===== config.mk =====
export PLATFORM = asap7
export DESIGN_NAME = widget2_sched
export DESIGN_NICKNAME = d
export VERILOG_FILES = /design/src/rtl/widget2_sched_pkg.sv /design/src/rtl/widget2_rr_arb.sv /design/src/rtl/widget2_sched.sv
export SDC_FILE = /design/constraint.sdc
export NUM_CORES = 1
export LEC_CHECK = 0
export BUFFER_PORTS_ARGS = -buffer_cell BUFx2_ASAP7_75t_R
export CORE_ASPECT_RATIO = 0.6
export CORE_UTILIZATION = 47
export CORNER = TC
export DETAILED_ROUTE_END_ITERATION = 12
export PLACE_DENSITY_LB_ADDON = 0.12
export SLEW_MARGIN = 15
export SYNTH_ARGS = -nofsm -noshare
export SYNTH_HDL_FRONTEND = slang
export SYNTH_SLANG_ARGS = --single-unit

===== constraint.sdc =====
# times in ps, capacitances in fF
create_clock -name clk -period 340 [get_ports clk]
set_clock_uncertainty 10 [all_clocks]
set_input_delay 17 -clock clk [delete_from_list [all_inputs] [get_ports clk]]
set_output_delay 17 -clock clk [all_outputs]
set_load 2 [all_outputs]

===== src/rtl/widget2_sched_pkg.sv =====
// Shared types and sizing helpers for the widget2 scheduler.
// State encoding plus width functions used for port and counter sizing.
package widget2_sched_pkg;

  localparam int STATE_W = 2;

  typedef enum logic [STATE_W-1:0] {
    IDLE = 2'd0,
    XFER = 2'd1,
    RESP = 2'd2
  } state_t;

  // Width of a requester index; never narrower than one bit.
  function automatic int id_w(input int nreq);
    return (nreq > 1) ? $clog2(nreq) : 1;
  endfunction

  // Width of the transfer counter, which must reach WIDTH+LAT.
  function automatic int cnt_w(input int width, input int lat);
    return $clog2(width + lat + 1);
  endfunction

endpackage


===== src/rtl/widget2_rr_arb.sv =====
// Combinational round-robin arbiter for the widget2 scheduler.
// Grants the first asserted request strictly after ptr, wrapping to 0.
module widget2_rr_arb
  import widget2_sched_pkg::*;
#(
  parameter  int NREQ = 4,
  localparam int ID_W = id_w(NREQ)
) (
  input  logic [NREQ-1:0] req,
  input  logic [ID_W-1:0] ptr,
  input  logic            en,
  output logic [NREQ-1:0] gnt,
  output logic [ID_W-1:0] gnt_id
);

  logic found;

  // Two passes: indices above ptr first, then wrap to indices at or below ptr.
  always_comb begin
    // NOTE: every variable gets a default before any conditional write so no latch is inferred.
    gnt    = '0;
    gnt_id = '0;
    found  = 1'b0;
    for (int i = 0; i < NREQ; i++) begin
      if (en && !found && req[i] && (ID_W'(i) > ptr)) begin
        gnt[i] = 1'b1;
        gnt_id = ID_W'(i);
        found  = 1'b1;
      end
    end
    for (int i = 0; i < NREQ; i++) begin
      if (en && !found && req[i] && (ID_W'(i) <= ptr)) begin
        gnt[i] = 1'b1;
        gnt_id = ID_W'(i);
        found  = 1'b1;
      end
    end
  end

endmodule


===== src/rtl/widget2_sched.sv =====
// Round-robin scheduler sharing one widget2 serial datapath among NREQ requesters.
// A granted word is shifted LSB-first into the widget, the widget's output stream
// is collected into rsp_data, and the result is returned tagged with the requester id.
// Optional feature macro: WIDGET2_SCHED_PRIO_EN (requester 0 wins whenever it is valid,
// without moving the round-robin pointer).
module widget2_sched
  import widget2_sched_pkg::*;
#(
  parameter  int NREQ  = 4,
  parameter  int WIDTH = 8,
  parameter  int LAT   = 1,
  localparam int ID_W  = id_w(NREQ),
  localparam int CNT_W = cnt_w(WIDTH, LAT)
) (
  input  logic                  clk,
  input  logic                  rst,
  input  logic [NREQ-1:0]       req_valid,
  input  logic [NREQ*WIDTH-1:0] req_data,
  output logic [NREQ-1:0]       req_ready,
  output logic                  rsp_valid,
  input  logic                  rsp_ready,
  output logic [ID_W-1:0]       rsp_id,
  output logic [WIDTH-1:0]      rsp_data,
  output logic                  w_data_in,
  input  logic                  w_data_out,
  output logic                  busy
);

  localparam logic [CNT_W-1:0] CNT_LAST = CNT_W'(WIDTH + LAT - 1);

  state_t            state;
  state_t            state_nxt;
  logic [ID_W-1:0]   ptr;
  logic [CNT_W-1:0]  cnt;
  logic [WIDTH-1:0]  shreg;
  logic              arb_en;
  logic              prio_hit;
  logic [NREQ-1:0]   arb_req;
  logic [NREQ-1:0]   arb_gnt;
  logic [ID_W-1:0]   arb_id;
  logic [NREQ-1:0]   gnt;
  logic [ID_W-1:0]   gnt_id;
  logic [WIDTH-1:0]  gnt_word;

`ifdef WIDGET2_SCHED_PRIO_EN
  // Requester 0 bypasses the rotation; the others rotate among themselves.
  assign prio_hit = req_valid[0];
  assign arb_req  = {req_valid[NREQ-1:1], 1'b0};
`else
  assign prio_hit = 1'b0;
  assign arb_req  = req_valid;
`endif

  widget2_rr_arb #(
    .NREQ (NREQ)
  ) u_arb (
    .req    (arb_req),
    .ptr    (ptr),
    .en     (arb_en),
    .gnt    (arb_gnt),
    .gnt_id (arb_id)
  );

  // Final grant: priority override on top of the rotating arbiter.
  always_comb begin
    gnt    = arb_gnt;
    gnt_id = arb_id;
    if (arb_en && prio_hit) begin
      gnt    = NREQ'(1);
      gnt_id = '0;
    end
  end

  // Select the granted requester's word (gnt is one-hot or zero).
  always_comb begin
    gnt_word = '0;
    for (int i = 0; i < NREQ; i++) begin
      if (gnt[i]) gnt_word = gnt_word | req_data[i*WIDTH +: WIDTH];
    end
  end

  // State register.
  always_ff @(posedge clk) begin
    // NOTE: sequential state uses non-blocking assignments so every flop samples pre-edge values.
    if (rst) state <= IDLE;
    else     state <= state_nxt;
  end

  // Next-state logic.
  always_comb begin
    state_nxt = state;
    case (state)
      IDLE:    if (|req_valid) state_nxt = XFER;
      XFER:    if (cnt == CNT_LAST) state_nxt = RESP;
      RESP:    if (rsp_ready) state_nxt = IDLE;
      default: state_nxt = IDLE;
    endcase
  end

  // State-decoded outputs; a grant is suppressed during reset so no request is consumed and then lost.
  always_comb begin
    arb_en    = 1'b0;
    rsp_valid = 1'b0;
    busy      = 1'b1;
    case (state)
      IDLE: begin
        arb_en = !rst;
        busy   = 1'b0;
      end
      RESP:    rsp_valid = 1'b1;
      default: ;
    endcase
  end

  assign req_ready = gnt;

  // Datapath: latch grant, shift the word out LSB-first, capture the widget stream.
  always_ff @(posedge clk) begin
    if (rst) begin
      ptr       <= ID_W'(NREQ - 1);
      cnt       <= '0;
      shreg     <= '0;
      w_data_in <= 1'b0;
      rsp_id    <= '0;
      rsp_data  <= '0;
    end else begin
      case (state)
        IDLE: begin
          if (|gnt) begin
            rsp_id    <= gnt_id;
            if (!prio_hit) ptr <= gnt_id;
            w_data_in <= gnt_word[0];
            shreg     <= gnt_word >> 1;
            cnt       <= '0;
          end
        end
        XFER: begin
          // shreg drains to zero, so w_data_in is 0 once all WIDTH bits are out.
          w_data_in <= shreg[0];
          shreg     <= shreg >> 1;
          cnt       <= cnt + CNT_W'(1);
          for (int i = 0; i < WIDTH; i++) begin
            if (cnt == CNT_W'(i + LAT)) rsp_data[i] <= w_data_out;
          end
        end
        default: ;
      endcase
    end
  end

endmodule


===== asap7_excerpts/config.mk =====
# Some lines of asap7/config.mk
# A value set with ?= is a default, which the design's own settings replace.
export DONT_USE_CELLS          = *x1p*_ASAP7* *xp*_ASAP7*
export DONT_USE_CELLS          += SDF* ICG*
export IO_PLACER_H             ?= M4
export IO_PLACER_V             ?= M5
export MIN_ROUTING_LAYER       ?= M2
export MIN_CLK_ROUTING_LAYER   ?= M4
export MAX_ROUTING_LAYER       ?= M7

===== asap7_excerpts/tech.lef =====
# Some lines of asap7/lef/asap7_tech_1x_201209.lef
LAYER M2
  TYPE ROUTING ;
  DIRECTION HORIZONTAL ;
  WIDTH 0.018 ;
  PITCH 0.045 0.036 ;
END M2
LAYER M3
  TYPE ROUTING ;
  DIRECTION VERTICAL ;
  PITCH 0.036 ;
  WIDTH 0.018 ;
END M3
LAYER M4
  TYPE ROUTING ;
  DIRECTION HORIZONTAL ;
  PITCH 0.048 ;
  WIDTH 0.024 ;
END M4
LAYER M5
  TYPE ROUTING ;
  DIRECTION VERTICAL ;
  PITCH 0.048 ;
  WIDTH 0.024 ;
END M5
LAYER M6
  TYPE ROUTING ;
  DIRECTION HORIZONTAL ;
  PITCH 0.064 ;
  WIDTH 0.032 ;
END M6
LAYER M7
  TYPE ROUTING ;
  DIRECTION VERTICAL ;
  PITCH 0.064 ;
  WIDTH 0.032 ;
  TYPE ROUTING ;
  DIRECTION VERTICAL ;
END M7
# Some lines of asap7/lef/asap7sc7p5t_28_R_1x_220121a.lef
SITE asap7sc7p5t
  CLASS CORE ;
  SIZE 0.054 BY 0.270 ;
END asap7sc7p5t

===== asap7_excerpts/setRC.tcl =====
# Some lines of asap7/setRC.tcl
# kohm/um and fF/um, for estimates until the routed wires are extracted.
set_layer_rc -layer M2 -resistance 4.62311E-02 -capacitance 1.84542E-01
set_layer_rc -layer M3 -resistance 3.63251E-02 -capacitance 1.53955E-01
set_layer_rc -layer M4 -resistance 2.03083E-02 -capacitance 1.89434E-01
set_layer_rc -layer M5 -resistance 1.93005E-02 -capacitance 1.71593E-01
set_layer_rc -layer M6 -resistance 1.18619E-02 -capacitance 1.76146E-01
set_layer_rc -layer M7 -resistance 1.25311E-02 -capacitance 1.47030E-01
set_wire_rc -signal -resistance 3.23151E-02 -capacitance 1.73323E-01
set_wire_rc -clock -resistance 5.13971E-02 -capacitance 1.44549E-01

===== asap7_excerpts/cells.lib =====
/* An excerpt, not the whole library; the values are those that the flow read. Cells: for some kinds
   of gate, the type with the most total area after synthesis of run 1. Some cells of the worst
   setup path after layout of run 1 are included. Some of that path's arcs have their delay table,
   in full. Further tables are examples, with their first few index points only. All files have the
   units and conditions of the first. Other cells, attributes and tables are omitted. */
/* asap7/lib/NLDM/asap7sc7p5t_AO_RVT_TT_nldm_211120.lib.gz */
library (asap7sc7p5t_AO_RVT_TT_nldm_211120) {
  delay_model : table_lookup;
  capacitive_load_unit (1,ff);
  leakage_power_unit : "1pW";
  time_unit : "1ps";
  voltage_unit : "1V";
  nom_temperature : 25;
  nom_voltage : 0.7;
  operating_conditions (PVT_0P7V_25C) {
    process : 1;
    temperature : 25;
    voltage : 0.7;
  }
  cell (AO222x2_ASAP7_75t_R) {
    area : 0.17496;
    leakage_power () {
      value : 205.099;
    }
    pin (Y) {
      direction : output;
      function : "(A1 * A2) + (B1 * B2) + (C1 * C2)";
    }
    pin (A1) {
      direction : input;
      capacitance : 0.547959;
    }
    pin (A2) {
      direction : input;
      capacitance : 0.514666;
    }
    pin (B1) {
      direction : input;
      capacitance : 0.544398;
    }
    pin (B2) {
      direction : input;
      capacitance : 0.499046;
    }
    pin (C1) {
      direction : input;
      capacitance : 0.589144;
    }
    pin (C2) {
      direction : input;
      capacitance : 0.545787;
    }
  }
}
/* asap7/lib/NLDM/asap7sc7p5t_INVBUF_RVT_TT_nldm_220122.lib.gz */
library (asap7sc7p5t_INVBUF_RVT_TT_nldm_211120) {
  lu_table_template (delay_template_7x7_x1) {
    variable_1 : input_net_transition;
    variable_2 : total_output_net_capacitance;
  }
  cell (INVx1_ASAP7_75t_R) {
    area : 0.04374;
    leakage_power () {
      value : 51.1588;
    }
    pin (Y) {
      direction : output;
      function : "!A";
    }
    pin (A) {
      direction : input;
      capacitance : 0.619928;
    }
  }
  cell (INVx6_ASAP7_75t_R) {
    area : 0.11664;
    pin (Y) {
      direction : output;
      function : "!A";
      timing () {
        related_pin : "A";
        timing_sense : negative_unate;
        timing_type : combinational;
        cell_fall (delay_template_7x7_x1) {
          index_1 ("5, 10, 20, 40, 80, 160, 320");
          index_2 ("5.76, 11.52, 23.04, 46.08, 92.16, 184.32, 368.64");
          values ( \
            "6.6843, 9.92282, 16.2554, 28.8826, 54.0711, 104.526, 205.375", \
            "8.46173, 11.5982, 17.9312, 30.5643, 55.7581, 106.135, 207.023", \
            "11.0052, 15.1071, 21.6128, 34.2752, 59.5008, 109.804, 210.66", \
            "14.5077, 20.0682, 28.299, 41.3282, 66.5371, 116.792, 217.374", \
            "19.0219, 26.751, 38.0966, 54.836, 80.3977, 130.392, 231.218", \
            "24.7589, 35.352, 51.2508, 74.3376, 107.909, 159.388, 259.475", \
            "31.5332, 46.1152, 68.1366, 100.01, 146.348, 214.038, 318.306" \
          );
        }
      }
    }
    pin (A) {
      direction : input;
      capacitance : 3.48244;
    }
  }
}
/* asap7/lib/NLDM/asap7sc7p5t_OA_RVT_TT_nldm_211120.lib.gz */
library (asap7sc7p5t_OA_RVT_TT_nldm_211120) {
  lu_table_template (delay_template_7x7_x1) {
    variable_1 : input_net_transition;
    variable_2 : total_output_net_capacitance;
  }
  cell (OA211x2_ASAP7_75t_R) {
    area : 0.11664;
    pin (Y) {
      direction : output;
      function : "(A1 * B * C) + (A2 * B * C)";
      timing () {
        related_pin : "A1";
        timing_sense : positive_unate;
        timing_type : combinational;
        cell_fall (delay_template_7x7_x1) {
          index_1 ("5, 10, 20, 40, 80, 160, 320");
          index_2 ("1.44, 2.88, 5.76, 11.52, 23.04, 46.08, 92.16");
          values ( \
            "31.6938, 35.6554, 42.0302, 52.7124, 72.2372, 110.007, 185.073", \
            "32.9037, 36.8356, 43.1907, 53.9317, 73.4667, 111.25, 186.32", \
            "35.2463, 39.199, 45.577, 56.3209, 75.8527, 113.639, 188.727", \
            "40.2139, 44.1153, 50.442, 61.1515, 80.6132, 118.37, 193.433", \
            "48.3965, 52.5205, 59.0482, 69.9597, 89.5937, 127.371, 202.461", \
            "60.8467, 65.2466, 72.212, 83.4145, 103.251, 141.152, 216.111", \
            "79.1542, 84.0003, 91.4312, 103.116, 123.28, 161.336, 236.476" \
          );
        }
      }
    }
    pin (A1) {
      direction : input;
      capacitance : 0.488092;
    }
    pin (A2) {
      direction : input;
      capacitance : 0.516908;
    }
    pin (B) {
      direction : input;
      capacitance : 0.393812;
    }
    pin (C) {
      direction : input;
      capacitance : 0.404454;
    }
  }
}
/* asap7/lib/NLDM/asap7sc7p5t_SEQ_RVT_TT_nldm_220123.lib */
library (asap7sc7p5t_SEQ_RVT_TT_nldm_220123) {
  power_lut_template (passive_power_template_7x1) {
    variable_1 : input_transition_time;
  }
  cell (DFFHQNx1_ASAP7_75t_R) {
    area : 0.2916;
    leakage_power () {
      value : 229.737;
    }
    pin (QN) {
      direction : output;
      function : "IQN";
    }
    pin (CLK) {
      direction : input;
      capacitance : 0.474736;
      internal_power () {
        when : "(!D * !QN)";
        fall_power (passive_power_template_7x1) {
          index_1 ("5, 10");
          values ( \
            "0.573837, 0.570405" \
          );
        }
      }
    }
    pin (D) {
      direction : input;
      capacitance : 0.558822;
    }
    ff (IQN,IQNN) {
      clocked_on : "CLK";
      next_state : "!D";
    }
  }
}
/* asap7/lib/NLDM/asap7sc7p5t_SIMPLE_RVT_TT_nldm_211120.lib.gz */
library (asap7sc7p5t_SIMPLE_RVT_TT_nldm_211120) {
  lu_table_template (delay_template_7x7_x1) {
    variable_1 : input_net_transition;
    variable_2 : total_output_net_capacitance;
  }
  power_lut_template (power_template_7x7_x1) {
    variable_1 : input_transition_time;
    variable_2 : total_output_net_capacitance;
  }
  cell (NAND2x1_ASAP7_75t_R) {
    area : 0.08748;
    leakage_power () {
      value : 91.2355;
    }
    pin (Y) {
      direction : output;
      function : "(!A) + (!B)";
    }
    pin (A) {
      direction : input;
      capacitance : 0.990183;
    }
    pin (B) {
      direction : input;
      capacitance : 0.990331;
    }
  }
  cell (NAND3x2_ASAP7_75t_R) {
    area : 0.2916;
    pin (Y) {
      direction : output;
      function : "(!A) + (!B) + (!C)";
      timing () {
        related_pin : "A";
        timing_sense : negative_unate;
        timing_type : combinational;
        cell_rise (delay_template_7x7_x1) {
          index_1 ("5, 10, 20, 40, 80, 160, 320");
          index_2 ("1.44, 2.88, 5.76, 11.52, 23.04, 46.08, 92.16");
          values ( \
            "10.0111, 13.2101, 19.2395, 30.9823, 53.9194, 99.8116, 191.5", \
            "11.6855, 14.8976, 20.9829, 32.7412, 55.7795, 101.688, 193.45", \
            "15.0663, 18.3944, 24.4955, 36.3726, 59.4762, 105.506, 197.161", \
            "19.9792, 24.3837, 31.6093, 43.3951, 66.7025, 112.613, 204.164", \
            "27.0679, 33.1407, 42.8769, 57.9245, 81.8119, 127.144, 219.245", \
            "37.7032, 45.8685, 59.0778, 79.4407, 110.022, 157.381, 248.88", \
            "54.1809, 64.9756, 82.8188, 109.901, 152.677, 215.081, 310.711" \
          );
        }
      }
    }
    pin (A) {
      direction : input;
      capacitance : 2.64384;
    }
    pin (B) {
      direction : input;
      capacitance : 2.58437;
    }
    pin (C) {
      direction : input;
      capacitance : 2.38467;
    }
  }
  cell (OR3x1_ASAP7_75t_R) {
    area : 0.08748;
    leakage_power () {
      value : 98.7865;
    }
    pin (Y) {
      direction : output;
      function : "(A) + (B) + (C)";
      internal_power () {
        related_pin : "C";
        rise_power (power_template_7x7_x1) {
          index_1 ("5, 10, 20");
          index_2 ("0.72, 1.44, 2.88");
          values ( \
            "0.0965984, 0.10064, 0.104127", \
            "0.0930368, 0.0970033, 0.101123", \
            "0.0893297, 0.0924312, 0.0958207" \
          );
        }
      }
    }
    pin (A) {
      direction : input;
      capacitance : 0.591509;
    }
    pin (B) {
      direction : input;
      capacitance : 0.553062;
    }
    pin (C) {
      direction : input;
      capacitance : 0.553348;
    }
  }
}

Use of the excerpt's cells after synthesis of run 1.
Instances and area: DFFHQNx1 (number 26, total area 7.582 sq um); OR3x1 (number 17, total area 1.487 sq um); AO222x2 (number 8, total area 1.400 sq um); NAND2x1 (number 14, total area 1.225 sq um); INVx1 (number 27, total area 1.181 sq um); OA211x2 (number 8, total area 0.933 sq um); NAND3x2 (number 2, total area 0.583 sq um); INVx6 (number 1, total area 0.117 sq um); types not in the excerpt (30) (number 87, total area 9.769 sq um); total (number 190, total area 24.276 sq um).

Worst setup path after layout of run 1, arc by arc. Extracted parasitics: loads include the wires, and delays are computed at the effective capacitance, not at the whole load.

Path kind: register -> register. Launch clock arrival: 50.2 ps.

Arc by arc: DFFHQNx1 (pins CLK to QN, transitions rise to rise, input wire delay 0.0 ps, input slew 43.6 ps, fanout 2, load capacitance 1.66 fF, arc delay 64.0 ps); AND2x4 (pins B to Y, transitions rise to rise, input wire delay 0.1 ps, input slew 26.7 ps, fanout 2, load capacitance 4.22 fF, arc delay 26.6 ps); INVx6 (pins A to Y, transitions rise to fall, input wire delay 0.3 ps, input slew 15.1 ps, fanout 2, load capacitance 1.25 fF, arc delay 6.9 ps); OR5x2 (pins E to Y, transitions fall to fall, input wire delay 0.1 ps, input slew 5.7 ps, fanout 3, load capacitance 6.01 fF, arc delay 69.5 ps); NAND3x2 (pins A to Y, transitions fall to rise, input wire delay 0.4 ps, input slew 37.6 ps, fanout 3, load capacitance 4.44 fF, arc delay 27.3 ps); INVx5 (pins A to Y, transitions rise to fall, input wire delay 0.5 ps, input slew 32.7 ps, fanout 4, load capacitance 2.90 fF, arc delay 10.7 ps); OR5x1 (pins B to Y, transitions fall to fall, input wire delay 0.2 ps, input slew 11.5 ps, fanout 6, load capacitance 4.55 fF, arc delay 60.1 ps); BUFx3 (pins A to Y, transitions fall to fall, input wire delay 0.3 ps, input slew 44.9 ps, fanout 4, load capacitance 4.61 fF, arc delay 33.7 ps); OA211x2 (pins A1 to Y, transitions fall to fall, input wire delay 0.6 ps, input slew 16.9 ps, fanout 1, load capacitance 0.60 fF, arc delay 32.2 ps).

Data arrival time: 383.9 ps. Data required time: 386.6 ps. Slack: 2.7 ps.

==> results.py, run 1 <==
metrics = {
    "detailed_routing": {
        "drtIter0Drc": 32,
        "firstDrtPassIters": 4,
        "via_per_inst": 6.67,
        "wire_per_inst_um": 1.72,
        "drc": 0,
        "m4_length_um": 76,
        "wl_m3_um": 213,
        "vias": 2196,
        "antenna_left": 0,
        "routed_wirelength_um": 566,
        "m2_length_um": 257,
    },
    "worst_setup_path": {
        "r2r_start": "state[1]",
        "start_kind": "flip-flop",
        "crit_slowest_cell": "OR5x2",
        "cp_data_required_time_ps": 387,
        "cp_data_arrival_time_ps": 384,
        "critPathMaxStageDelay_ps": 70,
        "startpoint": "state[1]",
        "end_kind": "flip-flop",
        "crit_buf_inv": 3,
        "critPathKind": "flip-flop to flip-flop",
        "cp_top_family": "simple AND/OR/NAND/NOR gates",
        "path_cells": "AND2x4, INVx6, OR5x2, NAND3x2, INVx5, OR5x1, BUFx3, OA211x2",
        "critical_path.max_fanout": 6,
    },
    "placed_design": {
        "dp_hpwl_um": 444,
        "routabilityCongestion": 0.530,
        "io_buffers": 56,
    },
    "clocking": {
        "clk_latency_ps": 50,
        "clkTransAtPathRegs_ps": 44,
        "clockRootBuffer": "BUFx2",
        "cts-htree-levels": 1,
        "cts.path.max_buffers": 2,
        "cts_num_sinks": 26,
        "tritoncts": "done",
        "cts_buffers": 3,
    },
    "timing": {
        "finalSetupTns_ps": 0,
        "period_minus_slack_ps": 337,
        "fin_crit_sh": 0.992,
        "setup_violations": 0,
        "slew_violations": 0,
        "finalHoldViolations": 0,
        "rsz0062_at_grt": "true",
        "tightest_slew_ps": 63.6,
        "max_freq_mhz": 2960,
        "hold_slack_ps": 4.06,
        "slew_headroom": 0.801,
    },
    "logic_synthesis": {
        "yosys.area.top_type_share": 0.312,
        "synth_area_leaders": "DFFHQNx1, OR3x1, AO222x2, NAND2x1, INVx1",
        "synth_seq_cells": 26,
        "synth.most_common_cell": "INVx1",
        "syn_nets": 230,
        "synthCells": 190,
        "netlist_area_um2": 24.3,
        "synth_cell_type_count": 38,
        "ys_async_sr_fraction": 0,
        "synth_common_cells": "INVx1, DFFHQNx1, OR3x1, NAND2x1, AOI21x1",
        "yosysWarnings": 1,
        "synthFlopType": "DFFHQNx1",
        "yosysSeqAreaShare": 0.312,
        "synth_area_leader_cell": "DFFHQNx1",
        "post_synth.cell_area_avg_um2": 0.128,
    },
    "global_routing": {
        "grt_start_max_net_pins": 18,
        "grt_pass1_wl_um": 899,
        "grt_pass1_vias": 1930,
        "grt_overflow": 0,
        "gr-usage-all-layers": 0.0805,
    },
    "min_path": {
        "hold_class": "primary input to flip-flop",
        "min_from": "req_data[26]",
    },
    "layout": {
        "fillCellCount": 290,
        "finish.utilization": 0.662,
        "syn_to_final_growth_pct": 36.0,
        "antenna_cells": 0,
        "drive_gt1_frac": 0.533,
        "final_nets": 331,
    },
    "floorplanning": {
        "initial_core_util": 0.487,
        "die_w_um": 11.3,
        "core-area_um2": 49.9,
        "die_h_um": 7.57,
        "die_area_um2": 85.3,
        "rows": 20,
        "io_pins": 57,
    },
    "power": {
        "powerDensity_mw_per_mm2": 6160,
        "vdd_drop_max_mv": 2.34,
        "power_leakage_nw": 31.9,
        "power.total_w": 0.000204,
    },
    "run": {
        "cap_violations": 0,
    },
    "run_status": {
        "outcome": "finished, final reports clean",
    },
}
## stage by stage
step           setup WS, ps  instances  instance area, um^2
2_1_floorplan         -23.5        190                 24.3
3_3_place_gp          0.113        298                 30.5
3_5_place_dp          -1.97        298                 30.5
4_1_cts              -0.778        326                 32.6
5_1_grt               -3.09        329                 33.0
6_report               2.70        329                 33.0
## final timing paths
path	depth (start not counted)	slack [ps]	endpoint
setup / recovery	8	3	w_data_in
hold / removal	5	4	shreg[1]
setup reg to reg	8	3	w_data_in
hold reg to reg	2	54	rsp_data[4]
## sequential cells by signal, indices dropped and copies added (netlist names)
signal / cells
rsp_data: 8
shreg: 7
cnt: 4
ptr: 2
rsp_id: 2
state: 2
w_data_in: 1
## layout make-up
cell class	count	area [um^2]	share of cell area
tap	40	1.17	0.0353
clock buffer	3	0.219	0.00662
multi-input combinational	123	14.1	0.428
inverter	33	1.69	0.0512
timing repair buffer	104	8.24	0.249
sequential	26	7.58	0.230
## cell usage in the layout (no fill, tap or decap), types with 3 or more instances in the layout
cell,count
BUFx2,80
INVx1,27
DFFHQNx1,26
BUFx3,22
OR3x1,17
NAND2x1,14
AOI21x1,10
AO21x1,9
AO222x2,8
OA211x2,8
AND4x2,6
AO32x1,6
AOI211x1,6
AND2x2,5
AND3x1,4
BUFx6f,4
OAI21x1,3
OA21x2,3
OR4x1,3
OR2x2,3
## layer usage
metal / vias to the layer above / global-route usage / share of wire
M7: - / 0 / 0
M5: 0 / 0.0150 / 0.034
M1: 894 / - / -
M2: 1118 / 0.221 / 0.45
M4: 32 / 0.0387 / 0.13
M6: 0 / 0 / 0
M3: 152 / 0.125 / 0.38
## power by group
| part | switching [W] | internal, W | total, W |
|---|---|---|---|
| registers | 0.00000375 | 0.0000973 | 0.000101 |
| clock network | 0.0000264 | 0.00000929 | 0.0000357 |
| logic | 0.0000311 | 0.0000357 | 0.0000668 |
| total | 0.0000613 | 0.000142 | 0.000204 |
## logic make-up after synthesis
group,after synthesis,synth area share
simple gates,65,0.276
compound gates,57,0.300
buf+inv,41,0.106
flops,26,0.312
xor+xnor,1,0.00661
## worst reg2reg max path, delay by kind of cell (launching register included)
kind                   cells  stage delay (ps)
DFF                        1               64
buffers and inverters      3               52
AOI/OAI and AO/OA          1               33
and+or+nand+nor            4              184
## timing repair
item	in CTS	in global routing
hold endpoints to repair	13	1
setup endpoints to repair	3	9
hold buffers	22	1
pin swaps	3	7
setup buffers	3	2
gates resized for setup	0	7
Power figures use the tool's default switching activity.
==> run 2: changes to the inputs <==
--- a/config.mk
+++ b/config.mk
@@ -5,10 +5,12 @@
 export SDC_FILE = /design/constraint.sdc
 export NUM_CORES = 1
 export LEC_CHECK = 0
+export ABC_AREA = 1
 export BUFFER_PORTS_ARGS = -buffer_cell BUFx2_ASAP7_75t_R
-export CORE_ASPECT_RATIO = 0.6
+export CORE_ASPECT_RATIO = 0.9
 export CORE_UTILIZATION = 47
 export CORNER = TC
+export CTS_CLUSTER_DIAMETER = 5
 export DETAILED_ROUTE_END_ITERATION = 12
 export PLACE_DENSITY_LB_ADDON = 0.12
 export SLEW_MARGIN = 15
==> results.py, run 2 <==
metrics = {
    "logic_synthesis": {
        "yosysWarnings": 1,
        "synth_common_cells": "INVx1, NAND2x1, NOR2x1, DFFHQNx1, OAI21x1",
        "synth_cell_type_count": 24,
        "netlist_area_um2": 29.1,
        "yosysSeqAreaShare": 0.260,
        "ys_async_sr_fraction": 0,
        "synth_seq_cells": 26,
        "synthXorXnorAreaFrac": 0,
        "synthFlopType": "DFFHQNx1",
        "synthCells": 263,
        "synth-simple-area-share": 0.444,
        "syn_nets": 303,
        "post_synth.cell_area_avg_um2": 0.111,
        "synthAdderAreaFrac": 0,
        "synth_area_leader_cell": "DFFHQNx1",
        "synth_area_leaders": "DFFHQNx1, NAND2x1, NOR2x1, NAND3x1, OAI21x1",
        "yosys.area.top_type_share": 0.260,
        "synth.most_common_cell": "INVx1",
        "synth_comb_area_leader": "simple AND/OR/NAND/NOR gates",
        "synth_compound_area_frac": 0.183,
    },
    "timing": {
        "tightest_slew_ps": 84.8,
        "setup_violations": 0,
        "slew_headroom": 0.735,
        "fin_crit_sh": 0.963,
        "period_minus_slack_ps": 328,
        "slew_violations": 0,
        "max_freq_mhz": 3050,
        "finalHoldViolations": 0,
    },
    "global_routing": {
        "grt_start_max_net_pins": 22,
        "grt_pass1_wl_um": 891,
        "gr-usage-all-layers": 0.0694,
        "grt_pass1_vias": 2139,
        "grt_overflow": 0,
    },
    "worst_setup_path": {
        "cp_top_family": "buffers and inverters",
        "crit_buf_inv": 3,
        "r2r_start": "state[0]",
        "crit_cells": 8,
        "rrSetupSlack_ps": 15,
        "cp_data_arrival_time_ps": 301,
        "r2r_end": "shreg[3]",
        "crit_slowest_cell": "DFFHQNx1",
        "cp_data_required_time_ps": 313,
        "path_common_cell": "OAI21x1",
        "path_cells": "NAND2x2, NOR2x2, BUFx3, OAI21x1, NAND3x1, OAI21x1, BUFx6f, BUFx2",
        "critPathMaxStageDelay_ps": 68,
        "start_kind": "flip-flop",
        "critical_path.max_fanout": 7,
        "end_kind": "output port",
        "startpoint": "state[1]",
        "endpoint": "req_ready[2]",
        "reg2reg_depth": 12,
        "critPathKind": "flip-flop to output port",
    },
    "placed_design": {
        "io_buffers": 56,
        "dp_hpwl_um": 411,
        "routabilityCongestion": 0.590,
        "dpl_cell_area_um2": 34.7,
    },
    "layout": {
        "final_cell_mix": "BUFx2, INVx1, NOR2x1",
        "syn_to_final_growth_pct": 30.3,
        "final_nets": 397,
        "drive_gt1_frac": 0.383,
        "top_register": "rsp_data",
        "largest_reg_flops": 8,
        "antenna_cells": 0,
        "final_common_cell": "BUFx2",
        "design_area_um2": 38.0,
        "fillCellCount": 375,
        "reg_top3": "rsp_data (8), shreg (7), cnt (4)",
    },
    "power": {
        "power_leakage_nw": 34.6,
        "p_clk_frac": 0.148,
        "seqPwrFrac": 0.445,
        "combinationalPowerShare": 0.407,
        "powerDensity_mw_per_mm2": 6250,
        "p_int_w": 0.000151,
        "switching_share": 0.362,
        "p_sw_w": 0.0000858,
        "power.total_w": 0.000237,
        "vdd_drop_max_mv": 2.23,
    },
    "detailed_routing": {
        "wire_per_inst_um": 1.33,
        "routed_wirelength_um": 544,
        "antenna_left": 0,
        "drc": 0,
        "drtIter0Drc": 21,
        "via_per_inst": 5.60,
        "firstDrtPassIters": 3,
        "vias": 2292,
    },
    "floorplanning": {
        "die_h_um": 9.47,
        "die_w_um": 10.3,
        "io_pins": 57,
        "die_area_um2": 97.5,
        "rows": 27,
        "core-area_um2": 60.2,
        "initial_core_util": 0.483,
    },
    "clocking": {
        "cts-htree-levels": 1,
        "clockRootBuffer": "BUFx2",
        "clkTransAtPathRegs_ps": 41,
        "tritoncts": "done",
        "cts.path.max_buffers": 2,
        "cts_buffers": 3,
        "clk_latency_ps": 50,
        "cts_num_sinks": 26,
    },
    "run": {
        "cap_violations": 0,
    },
    "min_path": {
        "hold_class": "primary input to flip-flop",
    },
    "run_status": {
        "outcome": "finished, final reports clean",
    },
}
[run 2: cell count changes after synthesis, moves of 12 or more]
cell	change
NOR2x1	+40
OR3x1	-15
OAI21x1	+16
NAND2x1	+28
NAND3x1	+12
INVx1	+22
[run 2: cells by family after synthesis]
family          after synthesis
compound gates               48
buf+inv                      62
flops                        26
simple gates                127
[run 2: worst min path at each step]
stage | from | to | slack [ps] | cells past startpoint
after global routing | rsp_ready | state[1] | 5 | 5
after floorplan | rst | cnt[1] | 27 | 2
final | rsp_ready | state[1] | 8 | 5
after detailed placement | rst | state[0] | 38 | 2
after CTS | rsp_ready | state[1] | 7 | 5
after global placement | rst | state[0] | 37 | 2
[run 2: repair_timing]
| action | 4_1_cts | 5_1_grt |
|---|---|---|
| endpoints found under the setup margin | 2 | 6 |
| endpoints found under the hold margin | 14 | 0 |
| pin swaps | 0 | 3 |
| hold buffers | 21 | 0 |
| resized for setup | 2 | 2 |
| setup buffers | 1 | 13 |
[run 2: power by group through the flow]
stage,sequential [W],combinational (W),clock (W)
after floorplan,0.000109,0.0000715,0
after global placement,0.000110,0.0000877,0
after detailed placement,0.000110,0.0000879,0
after CTS,0.000106,0.0000927,0.0000357
after global routing,0.000106,0.000102,0.0000388
final,0.000106,0.0000965,0.0000351
[run 2: cell type report]
| class | instances | area, um^2 | share of cell area |
|---|---|---|---|
| multi-input cells | 175 | 18.4 | 0.484 |
| repair buffers | 99 | 7.83 | 0.206 |
| flip-flops and latches | 26 | 7.58 | 0.200 |
| inverters | 52 | 2.38 | 0.0626 |
| well taps | 54 | 1.57 | 0.0415 |
| clock buffers | 3 | 0.219 | 0.00576 |
[run 2: metrics by stage]
| stage | utilization | hold slack [ps] | setup TNS (ps) | setup WS, ps | std cells |
|---|---|---|---|---|---|
| 2_1_floorplan | - | 27.0 | 0 | 0.0777 | 263 |
| 3_3_place_gp | 0.576 | 36.9 | 0 | 11.9 | 371 |
| 3_5_place_dp | 0.576 | 37.9 | 0 | 10.1 | 371 |
| 4_1_cts | 0.607 | 7.30 | 0 | 2.06 | 396 |
| 5_1_grt | 0.630 | 5.35 | -0.217 | -0.217 | 409 |
| 6_report | 0.630 | 8.33 | 0 | 12.5 | 409 |
[run 2: worst register-to-register path, stage by stage (launching register included)]
cell	delay (ps)
DFFHQNx1	70
NAND2x2	17
NOR2x2	25
BUFx3	26
OAI21x1	14
BUFx3	24
NAND2x2	14
INVx4	12
NOR2x2	20
NAND2x2	15
NOR2x2	31
NOR2x1	22
NOR2x1	13
[run 2: per-layer routing]
| metal | vias to the layer above | global-route usage | wire length, um |
|---|---|---|---|
| M7 | - | 0 | 0 |
| M6 | 0 | 0 | 0 |
| M5 | 0 | 0.0199 | 23 |
| M4 | 27 | 0.0350 | 48 |
| M3 | 100 | 0.142 | 253 |
| M2 | 1167 | 0.140 | 218 |
| M1 | 998 | - | - |
==> run 3: changes to the inputs <==
--- a/config.mk
+++ b/config.mk
@@ -7,8 +7,10 @@
 export LEC_CHECK = 0
 export ABC_AREA = 1
 export BUFFER_PORTS_ARGS = -buffer_cell BUFx2_ASAP7_75t_R
+export CELL_PAD_IN_SITES_DETAIL_PLACEMENT = 0
+export CELL_PAD_IN_SITES_GLOBAL_PLACEMENT = 1
 export CORE_ASPECT_RATIO = 0.9
-export CORE_UTILIZATION = 47
+export CORE_UTILIZATION = 37
 export CORNER = TC
 export CTS_CLUSTER_DIAMETER = 5
 export DETAILED_ROUTE_END_ITERATION = 12
==> results.py, run 3 (synthesized netlist as in run 2, its figures left out) <==
metrics = {
    "worst_setup_path": {
        "critPathKind": "flip-flop to flip-flop",
        "end_kind": "flip-flop",
        "critical_path.max_fanout": 8,
        "start_kind": "flip-flop",
        "cp_data_required_time_ps": 370,
        "cp_data_arrival_time_ps": 362,
    },
    "layout": {
        "multi_input_area_um2": 18.5,
        "antenna_cells": 0,
        "largest_reg_flops": 8,
        "final_nets": 401,
        "finish.utilization": 0.514,
        "final_cell_mix": "BUFx2, INVx1, NOR2x1",
        "design_area_um2": 38.7,
        "reg_top3": "rsp_data (8), shreg (7), cnt (4)",
        "top_register": "rsp_data",
        "syn_to_final_growth_pct": 32.8,
        "drive_gt1_frac": 0.392,
        "seq_area_um2": 7.58,
        "fillCellCount": 441,
        "final_common_cell": "BUFx2",
        "instances_no_fill": 420,
    },
    "timing": {
        "hold_slack_ps": 3.01,
        "tightest_slew_ps": 83.8,
        "period_minus_slack_ps": 332,
        "slew_headroom": 0.738,
        "rsz0062_at_grt": "true",
        "fin_crit_sh": 0.977,
        "setup_violations": 0,
        "max_freq_mhz": 3010,
        "slew_violations": 0,
        "finalHoldViolations": 0,
    },
    "power": {
        "switching_share": 0.370,
        "power.total_w": 0.000245,
        "p_int_w": 0.000154,
        "powerDensity_mw_per_mm2": 6350,
        "power_leakage_nw": 35.1,
        "combinationalPowerShare": 0.408,
        "seqPwrFrac": 0.430,
        "p_clk_frac": 0.161,
        "vdd_drop_max_mv": 1.57,
        "p_sw_w": 0.0000909,
    },
    "floorplanning": {
        "die_w_um": 11.4,
        "rows": 30,
        "die_area_um2": 118,
        "core-area_um2": 75.2,
        "die_h_um": 10.4,
        "initial_core_util": 0.387,
        "io_pins": 57,
    },
    "clocking": {
        "clk_latency_ps": 52,
        "clkTransAtPathRegs_ps": 48,
        "cts-htree-levels": 1,
        "cts.path.max_buffers": 2,
        "cts_num_sinks": 26,
        "tritoncts": "done",
        "clockRootBuffer": "BUFx2",
        "cts_buffers": 3,
    },
    "placed_design": {
        "dp_hpwl_um": 457,
        "io_buffers": 56,
        "dp.cells": 377,
        "dpl_cell_area_um2": 34.9,
        "routabilityCongestion": 0.549,
    },
    "global_routing": {
        "gr-usage-all-layers": 0.0621,
        "grt_pass1_vias": 2141,
        "grt_overflow": 0,
        "grt_pass1_wl_um": 950,
        "grt_start_max_net_pins": 22,
    },
    "detailed_routing": {
        "firstDrtPassIters": 3,
        "wire_per_inst_um": 1.42,
        "routed_wirelength_um": 596,
        "wl_m3_um": 271,
        "m2_length_um": 242,
        "via_per_inst": 5.43,
        "vias": 2279,
        "antenna_left": 0,
        "m4_length_um": 53,
        "drtIter0Drc": 34,
        "drc": 0,
    },
    "run_status": {
        "outcome": "finished, final reports clean",
    },
    "run": {
        "cap_violations": 0,
    },
    "min_path": {
        "hold_class": "primary input to flip-flop",
    },
}
## run 3: cell types whose count changed in the layout (fill, tap and decap cells not counted)
cell,previous run,this run
BUFx4f,0,2
NOR2x2,5,6
INVx3,0,1
BUFx2,80,81
## run 3: per-layer routing
layer / vias up / part of all wire / GRT usage
M1: 1008 / - / -
M2: 1150 / 0.41 / 0.140
M3: 95 / 0.45 / 0.116
M4: 26 / 0.089 / 0.0300
M5: 0 / 0.047 / 0.0183
M6: 0 / 0 / 0
M7: - / 0 / 0
## run 3: worst paths after layout
kind,cells past startpoint,slack [ps],end,from
worst max-delay path,10,8,shreg[3],ptr[1]
worst min-delay path,6,3,shreg[6],req_data[31]
worst max register to register,10,8,shreg[3],ptr[1]
worst min register to register,3,56,w_data_in,w_data_in
## run 3: power by group through the flow
stage / registers [W] / clock network, W / logic, W
2_1_floorplan: 0.000109 / 0 / 0.0000715
3_3_place_gp: 0.000110 / 0 / 0.0000885
3_5_place_dp: 0.000110 / 0 / 0.0000888
4_1_cts: 0.000106 / 0.0000406 / 0.0000943
5_1_grt: 0.000106 / 0.0000425 / 0.000106
6_report: 0.000106 / 0.0000396 / 0.000100
## run 3: timing repair
item                       CTS  global route
hold buffers                23             2
setup buffers                1            13
hold endpoints to repair    14             1
pin swaps                    0            11
resized for setup            4             8
cloned                       0             2
setup endpoints to repair    3            10
## run 3: worst max-delay path, stage by stage (launching register included)
cell      delay [ps]
DFFHQNx1          84
AND2x2            39
INVx1             12
AOI21x1           14
OR3x1             44
BUFx3             36
NOR2x1            16
NOR2x1            14
NAND3x1           19
NOR2x1            16
NOR2x1            12
## run 3: area by class of cell
cell class,count,share of cell area
Timing Repair Buffer,102,0.210
Multi-Input combinational cell,176,0.479
Tap cell,60,0.0453
Sequential cell,26,0.196
Clock inverter,1,0.00189
Clock buffer,3,0.00566
Inverter,52,0.0615
## run 3: stage by stage
stage	setup slack (ps)	TNS (ps)
2_1_floorplan	0.0777	0
3_3_place_gp	10.2	0
3_5_place_dp	6.78	0
4_1_cts	2.65	0
5_1_grt	-5.57	-33.2
6_report	7.73	0
